File: src/rtl/lib_cpu.sv
// lib_cpu: shared CPU-side types and defaults.
// Holds the memory arbiter FSM state and owner enums.
package lib_cpu;

   typedef enum logic [1:0] {
      ARB_IDLE,
      ARB_BUSY,
      ARB_RESP
   } ARB_STATE;

   typedef enum logic {
      OWN_I,
      OWN_D
   } ARB_OWNER;

   localparam int ARB_TIMEOUT_DEFAULT = 255;

endpackage

File: src/rtl/mem_arbiter.sv
// mem_arbiter: shares one variable-latency memory between the fetch port
// and the data port, with data priority and one-shot fairness.
//
// Ports:
//   clk, reset             clock, synchronous active-high reset
//   i_req, i_addr          fetch request (read only)
//   i_ready, i_rdata       fetch completion pulse and data
//   d_req, d_we, d_addr,
//   d_wdata                data request (load/store)
//   d_ready, d_rdata       data completion pulse and load data
//   err                    qualifies a ready pulse: access timed out
//   m_req, m_we, m_addr,
//   m_wdata                memory command, held until ack or abort
//   m_rdata, m_ack         memory read data and completion pulse
module mem_arbiter
   import lib_cpu::*;
#(
   parameter int AW      = 32,
   parameter int DW      = 32,
   parameter int TIMEOUT = ARB_TIMEOUT_DEFAULT
) (
   input  logic          clk,
   input  logic          reset,
   input  logic          i_req,
   input  logic [AW-1:0] i_addr,
   output logic          i_ready,
   output logic [DW-1:0] i_rdata,
   input  logic          d_req,
   input  logic          d_we,
   input  logic [AW-1:0] d_addr,
   input  logic [DW-1:0] d_wdata,
   output logic          d_ready,
   output logic [DW-1:0] d_rdata,
   output logic          err,
   output logic          m_req,
   output logic          m_we,
   output logic [AW-1:0] m_addr,
   output logic [DW-1:0] m_wdata,
   input  logic [DW-1:0] m_rdata,
   input  logic          m_ack
);

   localparam int CW = $clog2(TIMEOUT + 1);
   localparam logic [CW-1:0] CNT_MAX  = CW'(TIMEOUT);
   localparam logic [CW-1:0] CNT_LAST = CW'(TIMEOUT - 1);

   ARB_STATE      state;
   ARB_STATE      nxt;
   ARB_OWNER      owner;
   logic          we_r;
   logic [AW-1:0] addr_r;
   logic [DW-1:0] wdata_r;
   logic [DW-1:0] cap_r;
   logic          err_r;
   logic          last_d;
   logic [CW-1:0] cnt;

   logic          gnt_d;
   logic          gnt_i;
   logic          busy_to;

   always_ff @(posedge clk) begin
      if (reset) begin
         state   <= ARB_IDLE;
         owner   <= OWN_I;
         we_r    <= 1'b0;
         addr_r  <= '0;
         wdata_r <= '0;
         cap_r   <= '0;
         err_r   <= 1'b0;
         last_d  <= 1'b0;
         cnt     <= '0;
      end else begin
         state <= nxt;
         unique case (state)
            ARB_IDLE: begin
               if (gnt_d || gnt_i) begin
                  if (gnt_d) begin
                     owner  <= OWN_D;
                     addr_r <= d_addr;
                  end else begin
                     owner  <= OWN_I;
                     addr_r <= i_addr;
                  end
                  // Fetches never write; loads carry no write data.
                  we_r    <= gnt_d & d_we;
                  wdata_r <= (gnt_d && d_we) ? d_wdata : '0;
                  last_d  <= gnt_d;
                  cnt     <= '0;
               end
            end
            ARB_BUSY: begin
               // An ack on the final allowed cycle still completes normally.
               if (m_ack) begin
                  cap_r <= m_rdata;
                  err_r <= 1'b0;
               end else begin
                  if (busy_to) begin
                     cap_r <= '0;
                     err_r <= 1'b1;
                  end
                  if (cnt != CNT_MAX) begin
                     cnt <= cnt + CW'(1);
                  end
               end
            end
            default: begin
            end
         endcase
      end
   end

   always_comb begin
      nxt     = state;
      gnt_d   = 1'b0;
      gnt_i   = 1'b0;
      busy_to = 1'b0;
      m_req   = 1'b0;
      i_ready = 1'b0;
      d_ready = 1'b0;
      err     = 1'b0;
      unique case (state)
         ARB_IDLE: begin
            // Data wins, except right after a data grant when fetch waits.
            gnt_d = d_req & (~i_req | ~last_d);
            gnt_i = i_req & ~gnt_d;
            if (gnt_d || gnt_i) begin
               nxt = ARB_BUSY;
            end
         end
         ARB_BUSY: begin
            m_req   = 1'b1;
            busy_to = (cnt == CNT_LAST);
            if (m_ack || busy_to) begin
               nxt = ARB_RESP;
            end
         end
         ARB_RESP: begin
            i_ready = (owner == OWN_I);
            d_ready = (owner == OWN_D);
            err     = err_r;
            nxt     = ARB_IDLE;
         end
         default: begin
            nxt = ARB_IDLE;
         end
      endcase
   end

   assign m_we    = we_r;
   assign m_addr  = addr_r;
   assign m_wdata = wdata_r;
   assign i_rdata = cap_r;
   assign d_rdata = cap_r;

endmodule
File: config.mk
export PLATFORM = asap7
export DESIGN_NAME = mem_arbiter
export DESIGN_NICKNAME = d
export VERILOG_FILES = /design/src/rtl/lib_cpu.sv /design/src/rtl/mem_arbiter.sv
export SDC_FILE = /design/constraint.sdc
export NUM_CORES = 1
export LEC_CHECK = 0
export ABC_AREA = 1
export BUFFER_PORTS_ARGS = -buffer_cell BUFx4_ASAP7_75t_R
export CAP_MARGIN = 20
export CORE_MARGIN = 3
export CORE_UTILIZATION = 45
export CORNER = WC
export DETAILED_ROUTE_END_ITERATION = 10
export GPL_ROUTABILITY_DRIVEN = 0
export GPL_TIMING_DRIVEN = 0
export PLACE_DENSITY = 0.84
export SYNTH_ARGS = -nofsm -noshare
export SYNTH_HDL_FRONTEND = slang
export SYNTH_SLANG_ARGS = --single-unit
export TNS_END_PERCENT = 30
File: constraint.sdc
# times in ps, capacitances in fF
create_clock -name clk -period 435 [get_ports clk]
set_clock_uncertainty 20 [all_clocks]
set_input_delay 65.25 -clock clk [delete_from_list [all_inputs] [get_ports clk]]
set_output_delay 65.25 -clock clk [all_outputs]
set_load 0.5 [all_outputs]
Word level (Yosys, flattened, before mapping)
Index checks and enable logic that the tools add are counted.
Operators by class
  add/subtract/negate cells: 1
  equal/unequal tests: 9
  reductions and logical operators: 11
  bitwise operators: 8
  mux-type cells: 21
Operator list (number)
  $mux W32: 4
  $mux W8: 3
  $pmux W8 S2: 1
  $mux W1: 10
  $ne A2 B2 Y1 const B: 5
  $add A8 B1 Y8 const B: 1
  $eq A8 B8 Y1 const B: 1
  $ne A8 B8 Y1 const B: 1
  $reduce_and A2 Y1: 3
  $mux W2: 2
  $not A1 Y1: 4
  $pmux W2 S2: 1
  $reduce_and A4 Y1: 1
  $reduce_bool A2 Y1: 2
  $and A1 B1 Y1: 3
  $logic_or A1 B1 Y1: 3
  $eq A2 B1 Y1 const B: 1
  $eq A2 B2 Y1 const B: 1
  $logic_not A2 Y1: 1
  $logic_and A1 B1 Y1: 1
  $or A1 B1 Y1: 1
Storage, ports and cells
  register bits after elaboration: 110
  input bits: 134
  output and inout port bits: 133
  logic and storage cells: 59

Logic depth before layout (Yosys ltp)
Gate-level depths: netlist of run 1.
  word-level depth: 9
  depth in mapped cells: 8
  mapped depth without buffers: 6

Least setup slack after synthesis of run 1
Ideal clock, no wire load.
  path kind: register to register
  start: reg cnt[0]
  end: reg cnt[3]
  cell stages (with the launch flop): 7
  library setup time: 29.9 ps
  buffers on the path: 0
  data arrival time: 325.5 ps
  clock period less this slack: 375.4 ps
  data required time: 385.1 ps
  slack: 59.6 ps
  path through: DFFHQNx1 > NOR2x1 > NAND2x1 > OAI21x1 > NAND2x1 > OR2x2 > AOI21x1
Between the ends
  cells in the longest elaborated chain, start to end: 4
  elaborated cells between the ends (all ways): 7
  classes of those cells: 1 x add/sub; 2 x eq/ne; 3 x mux; 1 x reduce/logical
RTL lines
  from (decl): RTL line mem_arbiter.sv:56  | logic [CW-1:0] cnt;
  from (signal assigned): RTL line mem_arbiter.sv:103  | cnt <= cnt + CW'(1);
  $add A8 B1 Y8: RTL line mem_arbiter.sv:103
  $mux W8: RTL line mem_arbiter.sv:102  | if (cnt != CNT_MAX) begin
  $mux W8: RTL line mem_arbiter.sv:94  | if (m_ack) begin
  $pmux W8 S2: RTL line mem_arbiter.sv:75  | unique case (state)
Several ways; a longest one is shown, not always the timed one. The select of a mux whose other input is x is not followed.
A chain may end at the register's enable or synchronous reset.

Worst setup path in the final report of run 1
  start: reg state[1]
  end: out i_ready
Between the ends
  cells in the longest elaborated chain, start to end: 2
RTL lines
  from (decl): RTL line mem_arbiter.sv:47  | ARB_STATE state;
  from (signal assigned): RTL line mem_arbiter.sv:74  | state <= nxt;
  $eq A2 B2 Y1: RTL line mem_arbiter.sv:122  | unique case (state)
  $mux W1: RTL line mem_arbiter.sv:122
  to (decl): RTL line mem_arbiter.sv:26  | output logic i_ready,
Every way passes these cells.

==> metrics.md, run 1 <==
| Metric | Value |
|---|---|
| Hold Crit Depth | 4 |
| Fin nets | between 1000 and 1500 |
| Maximum capacitance violations | 0 |
| Cell area after layout | ~120 um2 |
| Total track usage | 8.114% |
| Simple-Gate Fraction of Synth Area | around 13% |
| Clk slew on worst S/H paths | roughly 46 ps |
| Hold Fails Final Rpt | 0 |
| Port bufs | 265 |
| DP Area | about 110 um2 |
| R2R cell count | 6 |
| CP Data Required Time | 350 ps |
| Syn_nets | around 800 |
| Synth Register Bits | 109 |
| Crit path launch type | flop |
| Top cells by count, synth | 177 x INVx1, 109 x DFFHQNx1, 64 x OAI22x1, 54 x BUFx2 |
| Pre-antenna DRT Iters | 4 |
| Area share of fa/ha/maj cells after synthesis | 0% |
| Largest fanout on the critical path | 5 |
| Vias in the first global route | around 6500 |
| Status | complete, no violations |
| Worst slew margin | approximately 63% |
| Synth Cell Area | around 78 um2 |
| Maximum clock frequency | about 2.4 GHz |
| Clock latency at the later pin of the worst-skew pair | 97 ps |
| GR Overflow Total | 0 |
| XOR/XNOR Fraction of Synth Area | less than 1% |
| Count leader, synth | INVx1 |
| TritonCTS clock tree | done |
| Critical path arrival | 327 ps |
| DR iter-0 viols | 90 |
| Worst Tran Pin Value | 117.7 ps |
| Largest net degree at the start of global routing | 18 |
| Maximum VDD drop | 2.113 mV |
| Netlist cell types | 25 |
| Area of the die | 367.0 um2 |
| Initial Util | a little under half |
| Root Buffer Master | BUFx4 |
| Dominant synthesized flop cell | DFFHQNx1 |
| Filler cells | 854 |
| Post-DP HPWL | a little over 2 mm |
| Setup TNS | 0 ps |
| Yosys top cell area share | between 40% and 50% |
| Share of cells above drive strength 1 | 45.60% |
| Clock tree sinks | 109 |
| Compound-Gate Fraction of Synth Area | between 20 and 30% |
| Setup crit end kind | output port |
| Core area | between 150 and 200 um2 |
| Die Y | around 19 um |
| Area Overhead vs Synth | 52.58% |
| Avg Inst Size Synth | around 0.12 um2 |
| Total Wirelength | roughly 2.5 mm |
| H-tree depth | 3 |
| Sequential area share after synthesis | 40.81% |
| Vias per inst | between 5 and 6 |
| Leakage | approximately 1800 nW |
| RSZ-0062 raised after global routing | false |
| Top cells by area, synth | DFFHQNx1 41%, OAI22x1 12%, INVx1 9.9%, AOI21x1 7.0%, OAI21x1 5.4% |
| DR DRC count | 0 |
| First-pass GRT wire length | 3.695 mm |
| # rows | 47 |
| Syn. warnings | 1 |
| Antenna viol nets, final | 0 |
| Max Transition Viols Final | 0 |
| Largest family of logic cells by synthesized area | compound AO/OA/AOI/OAI gates |
| DR WL/cell | ~2.2 um |
| Worst Hold Class | primary input to flop |
| # diodes | 0 |
| CTS max path bufs | 2 |
| Post-synthesis async set-or-reset flop share | 0% |
| Minimum clock period after layout | between 400 and 500 ps |
| Die X-Extent | between 15 and 20 um |
| Crit Path Class | flop to output port |
| Power Density | 4929 mW/mm2 |
| Ports | about 270 |
| Final setup fails | 0 |
| Number of CTS-inserted buffers | 9 |
| Post-Synthesis Cells | between 600 and 700 |
| Fin crit share | 94.86% |
| Vias | ~6700 |
| Synth area leader | DFFHQNx1 |
-- stage by stage --
step	util (%)	worst slack, ps	instances	hold WS, ps	power (mW)
2_1_floorplan	-	59.64	649	51.89	0.3455
3_3_place_gp	64.66	27.92	1008	55.65	0.4111
3_5_place_dp	64.66	25.78	1008	56.62	0.4121
4_1_cts	70.57	16.81	1122	0.1776	0.5873
5_1_grt	71.37	4.550	1140	0.5857	0.6040
6_report	71.37	22.37	1140	6.520	0.5858
-- cells in the final DEF (no fill, tap or decap) --
cell and instances:
AND2x2 5, AND2x4 1, AND3x1 5, AO21x1 38, AOI211x1 1, AOI21x1 47
BUFx10 3, BUFx12f 2, BUFx2 168, BUFx24 2, BUFx3 7, BUFx4 274
BUFx4f 4, BUFx6f 2, DFFHQNx1 109, INVx1 177, INVx2 2, INVx5 1
NAND2x1 47, NAND2x2 1, NAND3x1 5, NOR2x1 39, NOR2x2 1, NOR3x1 1
OA21x2 2, OAI21x1 36, OAI22x1 64, OR2x2 1, XOR2x2 1
-- layer usage --
| metal | vias to the layer above | share of wire, % | global-route usage [%] | wire, um |
|---|---|---|---|---|
| M7 | - | 0 | 0 | 0 |
| M6 | 0 | 0 | 0 | 0 |
| M5 | 2 | 13 | 6.208 | 334 |
| M3 | 431 | 43 | 14.91 | 1097 |
| M1 | 2753 | - | - | - |
| M4 | 194 | 12 | 4.683 | 303 |
| M2 | 3290 | 31 | 14.41 | 795 |
-- worst paths after layout --
kind / startpoint / to / slack, ps
worst max-delay path: state[1] / i_ready / 22
worst min-delay path: d_addr[31] / m_addr[31] / 7
worst max register to register: cnt[5] / d_rdata[5] / 23
worst min register to register: m_addr[16] / m_addr[16] / 56
-- where the power goes --
part	leakage (nW)	switching [mW]	total [mW]	internal [mW]
Clock	51.0	0.0773	0.170	0.0924
Sequential	288	0.00837	0.261	0.252
Combinational	1420	0.0687	0.155	0.0849
Total	1760	0.154	0.586	0.430
-- layout make-up --
| cell class | instances | area, um2 | area share [%] |
|---|---|---|---|
| Buffer | 66 | 5.497 | 4.625 |
| Inverter | 179 | 7.859 | 6.613 |
| Clock buffer | 15 | 2.522 | 2.122 |
| Timing Repair Buffer | 381 | 35.58 | 29.93 |
| Multi-Input combinational cell | 295 | 32.76 | 27.57 |
| Clock inverter | 1 | 0.1021 | 0.08588 |
| Tap cell | 94 | 2.741 | 2.306 |
| Sequential cell | 109 | 31.78 | 26.75 |
-- registers in the layout, summed over array words and instances, names as in the netlist --
name,flops
m_wdata,32
cnt,8
m_we,1
err_r,1
m_addr,32
state,2
owner,1
d_rdata,32
-- critical path: stages (launching register included) --
cell	delay, ps
DFFHQNx1	92
INVx1	51
AND3x1	50
BUFx4	36
-- logic make-up (layout without fill, tap and decap cells) --
group / after synthesis / in the layout
buffers and inverters: 245 / 642
flip-flops: 109 / 109
AND/OR/NAND/NOR: 106 / 106
XOR/XNOR: 1 / 1
AO/OA/AOI/OAI: 188 / 188
-- repair_timing --
action / CTS / global route
endpoints found under the setup margin: 1 / 2
pin swaps: 1 / 0
hold buffers: 97 / 18
hold endpoints to repair: 97 / 18
setup buffers: 1 / 0
gates resized for setup: 0 / 1
No activity file was read; power rests on OpenSTA's default activity.
==> inputs of run 2 (changes only) <==
--- a/config.mk
+++ b/config.mk
@@ -8,13 +8,15 @@
 export ABC_AREA = 1
 export BUFFER_PORTS_ARGS = -buffer_cell BUFx4_ASAP7_75t_R
 export CAP_MARGIN = 20
+export CELL_PAD_IN_SITES_DETAIL_PLACEMENT = 1
+export CELL_PAD_IN_SITES_GLOBAL_PLACEMENT = 2
 export CORE_MARGIN = 3
-export CORE_UTILIZATION = 45
+export CORE_UTILIZATION = 29
 export CORNER = WC
 export DETAILED_ROUTE_END_ITERATION = 10
 export GPL_ROUTABILITY_DRIVEN = 0
 export GPL_TIMING_DRIVEN = 0
-export PLACE_DENSITY = 0.84
+export PLACE_DENSITY = 0.92
 export SYNTH_ARGS = -nofsm -noshare
 export SYNTH_HDL_FRONTEND = slang
 export SYNTH_SLANG_ARGS = --single-unit
==> metrics.md, run 2 (synthesis gave the netlist of run 1 again) <==
| Metric | Value |
|---|---|
| Leakage | 1825 nW (+3.6%) |
| Clk slew on worst S/H paths | 51 ps (+4 ps) |
| Net Switching | 0.1685 mW (+9.1%) |
| GR Util M4 | 4.161% (-0.52 points) |
| Vias in the first global route | 7095 (+8.7%) |
| M3 usage | 12.85% (-2.1 points) |
| Largest fanout on the critical path | 10 (+5) |
| Layout Cells excl Fill | 1221 (+7.1%) |
| CP Data Required Time | 514 ps (+164 ps) |
| Cell area after layout | 124.2 um2 (+4.5%) |
| Largest net degree at the start of global routing | 20 (+2) |
| Internal power | 0.4169 mW (-3.0%) |
| Maximum VDD drop | 1.962 mV (-7.1%) |
| Hold Fails Final Rpt | 0 (unchanged) |
| Minimum clock period after layout | 416.9 ps (+4.237 ps) |
| Sw Share | 28.69% (+2.3 points) |
| Fin nets | 1232 (+4.9%) |
| Vias per inst | 5.678 (-3.0%) |
| Final setup fails | 0 (unchanged) |
| Wl on M2 | 955 um (+20%) |
| TritonCTS clock tree | done |
| DR DRC count | 0 (unchanged) |
| RSZ-0062 raised after global routing | false |
| Worst Tran Pin Value | 128.0 ps (+10.35 ps) |
| CP cell instances | BUFx3, NAND2x1, NOR2x1, NAND3x1, BUFx4f, OAI22x1 |
| Total Wirelength | 2.963 mm (+17%) |
| Setup WS post-layout | 18.13 ps (-4.237 ps) |
| Port bufs | 265 (unchanged) |
| Worst hold start | d_wdata[26] |
| Ports | 267 (unchanged) |
| Root Buffer Master | BUFx4 |
| Worst reg2reg path startpoint | state[0] |
| # rows | 59 (+26%) |
| Most Crowded Layer GR | M3 |
| Sequential Power Share | 44.5% (about the same) |
| FF-to-FF End | m_wdata[16] |
| Initial Util | 29.88% (-17 points) |
| Crit-path max cell delay | 83 ps (-9 ps) |
| Critical path's slowest cell | NAND3x1 |
| Pre-antenna DRT Iters | 4 (unchanged) |
| Total track usage | 6.764% (-1.4 points) |
| Antenna viol nets, final | 0 (unchanged) |
| Hold path endpoint | m_wdata[26] |
| Maximum clock frequency | 2.399 GHz (-1.0%) |
| Pre-CTS WS | 17.51 ps (-8.273 ps) |
| Number of CTS-inserted buffers | 9 (unchanged) |
| Die X-Extent | 22.39 um (+17%) |
| Clock tree sinks | 109 (unchanged) |
| Worst Hold Margin | 6.824 ps (+0.3042 ps) |
| Clock network power share | 27.0% (-2.0 points) |
| Fin crit share | 95.83% (+0.97 points) |
| DR iter-0 viols | 73 (-19%) |
| GR Overflow Total | 0 (unchanged) |
| Routed wl M3 | 1.318 mm (+20%) |
| Most common cell after layout, fill and taps aside | BUFx4 |
| Maximum capacitance violations | 0 (unchanged) |
| Max Transition Viols Final | 0 (unchanged) |
| DR WL/cell | 2.427 um (+9.3%) |
| Area of the die | 501.2 um2 (+37%) |
| CTS max path bufs | 2 (unchanged) |
| Clock latency at the later pin of the worst-skew pair | 101 ps (+4 ps) |
| Power Density | 4726 mW/mm2 (-4.1%) |
| Hold Crit Depth | 4 (unchanged) |
| Setup TNS | 0 ps (unchanged) |
| Share of cells above drive strength 1 | 48.59% (+3.0 points) |
| R2R cell count | 6 (unchanged) |
| First-pass GRT wire length | 4.171 mm (+13%) |
| Comb pwr share | 28.5% (+2.0 points) |
| Crit Path Class | flop to flop |
| Core area | 260.6 um2 (+57%) |
| Post-DP HPWL | 2.275 mm (+13%) |
| Area Overhead vs Synth | 59.51% |
| Crit path launch type | flop |
| Worst reg2reg setup slack | 18 ps (-5 ps) |
| WL M4 | 330 um (+8.9%) |
| Die Y | 22.39 um (+17%) |
| DP Area | 108.4 um2 (+0.65%) |
| # diodes | 0 (unchanged) |
| Worst slew margin | 59.99% (-3.2 points) |
| Placed insts | 1032 (+2.4%) |
| Vias | 6933 (+3.9%) |
| M2 usage | 11.66% (-2.8 points) |
| Status | complete, no violations |
| Setup crit end kind | flop |
| H-tree depth | 3 (unchanged) |
| Worst Hold Class | primary input to flop |
| Most frequent cells in the layout | 274 x BUFx4, 219 x BUFx2, 176 x INVx1 |
| Critical path arrival | 496 ps (+169 ps) |
-- run 2: cell type report --
class / count / area, um2
well taps: 118 / 3.441
plain buffers: 66 / 5.701
repair buffers: 438 / 39.67
flip-flops and latches: 109 / 31.78
multi-input cells: 295 / 32.82
inverters: 179 / 7.888
clock buffers: 11 / 1.793
fillers: 1842 / 136.4
clock inverters: 5 / 1.137
-- run 2: what timing repair did --
action                                 CTS  global route
resized for setup                        1            13
endpoints found under the hold margin   97            26
setup endpoints to repair                1            41
setup buffers                            0             6
hold buffers                           141            26
pin swaps                                0             1
-- run 2: stage by stage --
step	power [mW]	utilization [%]
after floorplan	0.3455	-
after global placement	0.4129	41.58
after detailed placement	0.4142	41.58
after CTS	0.5863	46.65
after global routing	0.6082	47.66
final	0.5872	47.66
-- run 2: worst max-delay path: cells and delay by family (launching register included) --
| family | cells | cell delay [ps] |
|---|---|---|
| AO/OA/AOI/OAI | 1 | 25 |
| buffers and inverters | 2 | 110 |
| flip-flops | 1 | 83 |
| AND/OR/NAND/NOR | 3 | 173 |
-- run 2: power by group through the flow --
stage	registers, mW	clock network, mW	logic [mW]
3_5_place_dp	0.271	0	0.143
6_report	0.261	0.159	0.167
2_1_floorplan	0.270	0	0.0752
4_1_cts	0.261	0.162	0.163
3_3_place_gp	0.271	0	0.142
5_1_grt	0.262	0.169	0.177
-- run 2: worst max-delay path by stage --
stage	startpoint	end	slack, ps	cells after the start
finish	state[0]	m_wdata[16]	18	6
global route	cnt[0]	cnt[3]	0.9	6
detailed placement	d_req	m_wdata[6]	18	7
floorplan	cnt[0]	cnt[3]	60	6
CTS	owner	m_addr[11]	4	7
global placement	d_req	m_wdata[0]	17	7
-- run 2: layer usage --
layer  vias up  share of wire, %
M7           -                 0
M6           0                 0
M5           0                12
M4         201                11
M3         372                44
M2        3493                32
M1        2867                 -
==> inputs of run 3 (changes only) <==
--- a/config.mk
+++ b/config.mk
@@ -17,6 +17,7 @@
 export GPL_ROUTABILITY_DRIVEN = 0
 export GPL_TIMING_DRIVEN = 0
 export PLACE_DENSITY = 0.92
+export SLEW_MARGIN = 25
 export SYNTH_ARGS = -nofsm -noshare
 export SYNTH_HDL_FRONTEND = slang
 export SYNTH_SLANG_ARGS = --single-unit
==> constraint.sdc (replaced) <==
# times in ps, capacitances in fF
create_clock -name clk -period 451 [get_ports clk]
set_clock_uncertainty 20 [all_clocks]
set_input_delay 67.65 -clock clk [delete_from_list [all_inputs] [get_ports clk]]
set_output_delay 67.65 -clock clk [all_outputs]
set_load 0.5 [all_outputs]
==> metrics.md, run 3 (synthesis gave the netlist of run 1 again) <==
| Metric | Value |
|---|---|
| Largest fanout on the critical path | 10 (unchanged) |
| Ports | 267 (unchanged) |
| Clk slew on worst S/H paths | 50 ps (about the same) |
| Total track usage | 6.713% (-0.050 points) |
| Pre-CTS WS | 31.11 ps (+13.60 ps) |
| Area taken by multi-input logic gates | 32.76 um2 (-0.18%) |
| Worst hold start | d_addr[20] |
| Setup TNS | 0 ps (unchanged) |
| Most common cell after layout, fill and taps aside | BUFx4 |
| Fin crit share | 96.39% (+0.56 points) |
| DR WL/cell | 2.423 um (-0.16%) |
| Area of the die | 501.2 um2 (unchanged) |
| Minimum clock period after layout | 434.7 ps (+17.87 ps) |
| Vias in the first global route | 6981 (-1.6%) |
| TritonCTS clock tree | done |
| Status | complete, no violations |
| CP Data Required Time | 513 ps (about the same) |
| Filler cells | 1834 (-0.43%) |
| Crit path launch type | flop |
| Pre-antenna DRT Iters | 4 (unchanged) |
| Worst slew margin | 60.44% (+0.44 points) |
| Worst Tran Pin Value | 126.6 ps (-1.410 ps) |
| Worst Setup SP | owner |
| Maximum capacitance violations | 0 (unchanged) |
| Max Transition Viols Final | 0 (unchanged) |
| Critical path arrival | 497 ps (about the same) |
| Leakage | 1792 nW (-1.8%) |
| DR DRC count | 0 (unchanged) |
| Share of cells above drive strength 1 | 47.46% (-1.1 points) |
| Root Buffer Master | BUFx4 |
| Initial Util | 29.88% (unchanged) |
| Worst Hold Class | primary input to flop |
| Die Y | 22.39 um (unchanged) |
| Largest net degree at the start of global routing | 20 (unchanged) |
| Crit Path Class | flop to flop |
| # diodes | 0 (unchanged) |
| Hold Crit Depth | 4 (unchanged) |
| First-pass GRT wire length | 4.141 mm (-0.72%) |
| # rows | 59 (unchanged) |
| Antenna viol nets, final | 0 (unchanged) |
| Total Wirelength | 2.905 mm (-2.0%) |
| Port bufs | 265 (unchanged) |
| GR Overflow Total | 0 (unchanged) |
| Final setup fails | 0 (unchanged) |
| CTS max path bufs | 2 (unchanged) |
| Die X-Extent | 22.39 um (unchanged) |
| Clock tree sinks | 109 (unchanged) |
| Hold Fails Final Rpt | 0 (unchanged) |
| Vias per inst | 5.746 (+1.2%) |
| Clock latency at the later pin of the worst-skew pair | 101 ps (about the same) |
| DR iter-0 viols | 70 (-4.1%) |
| Area Overhead vs Synth | 57.08% |
| RSZ-0062 raised after global routing | false |
| Post-DP HPWL | 2.275 mm (unchanged) |
| R2R cell count | 7 (+1) |
| Most frequent cells in the layout | 274 x BUFx4, 205 x BUFx2, 176 x INVx1 |
| Seq. cell area | 31.78 um2 (unchanged) |
| Power Density | 4589 mW/mm2 (-2.9%) |
| Setup crit end kind | flop |
| Fin nets | 1210 (-1.8%) |
| Setup WS post-layout | 16.27 ps (-1.869 ps) |
| Vias | 6889 (-0.63%) |
| Maximum clock frequency | 2.300 GHz (-4.1%) |
| Number of CTS-inserted buffers | 9 (unchanged) |
| Maximum VDD drop | 1.986 mV (+1.2%) |
| Worst reg2reg path startpoint | owner |
| H-tree depth | 3 (unchanged) |
| Core area | 260.6 um2 (unchanged) |
[run 3: changes by cell type in the layout (fill, tap and decap cells not counted), sizes merged]
cell | before | now
BUF | 515 | 493
[run 3: repair_timing]
item	in CTS	in global routing
setup buffers	0	3
hold endpoints to repair	97	34
hold buffers	114	34
endpoints found under the setup margin	1	7
gates resized for setup	1	1
[run 3: path summary, 6_finish.rpt]
path	to	slack, ps
max	m_addr[10]	16
min reg2reg	m_wdata[2]	56
max reg2reg	m_addr[10]	16
min	m_addr[20]	7
[run 3: metal layers]
metal | track usage, % | vias up | wire, um
M7 | 0 | - | 0
M6 | 0 | 0 | 0
M5 | 5.275 | 2 | 382
M4 | 4.229 | 195 | 339
M3 | 12.23 | 398 | 1243
M2 | 11.64 | 3471 | 939
M1 | - | 2823 | -
[run 3: power by group]
| part | total (mW) | switching (mW) | internal, mW |
|---|---|---|---|
| Combinational | 0.157 | 0.0694 | 0.0860 |
| Clock | 0.153 | 0.0833 | 0.0694 |
| Sequential | 0.252 | 0.00813 | 0.243 |
[run 3: area by class of cell]
cell class	count	area share, %
multi-input combinational	295	26.78
inverter	179	6.447
sequential	109	25.98
clock buffer	11	1.466
timing repair buffer	416	31.10
clock inverter	5	0.9296
tap	118	2.813
buffer	66	4.481
[run 3: metrics by stage]
| step | area, um2 | power, mW | utilization, % | hold slack, ps | instances |
|---|---|---|---|---|---|
| floorplan | 77.89 | 0.3333 | - | 54.29 | 649 |
| finish | 122.3 | 0.5614 | 46.94 | 6.642 | 1199 |
| global route | 122.3 | 0.5820 | 46.94 | 0.06500 | 1199 |
| detailed placement | 108.4 | 0.3995 | 41.58 | 56.79 | 1032 |
| CTS | 119.6 | 0.5620 | 45.90 | 0.1537 | 1162 |
| global placement | 108.4 | 0.3983 | 41.58 | 56.21 | 1032 |
[run 3: critical path: stages, from the launching register on]
cell and delay [ps]:
DFFHQNx1 89, INVx1 26, AO21x1 43, NOR2x1 55, BUFx2 84, NOR2x1 38
OAI22x1 27, BUFx2 33
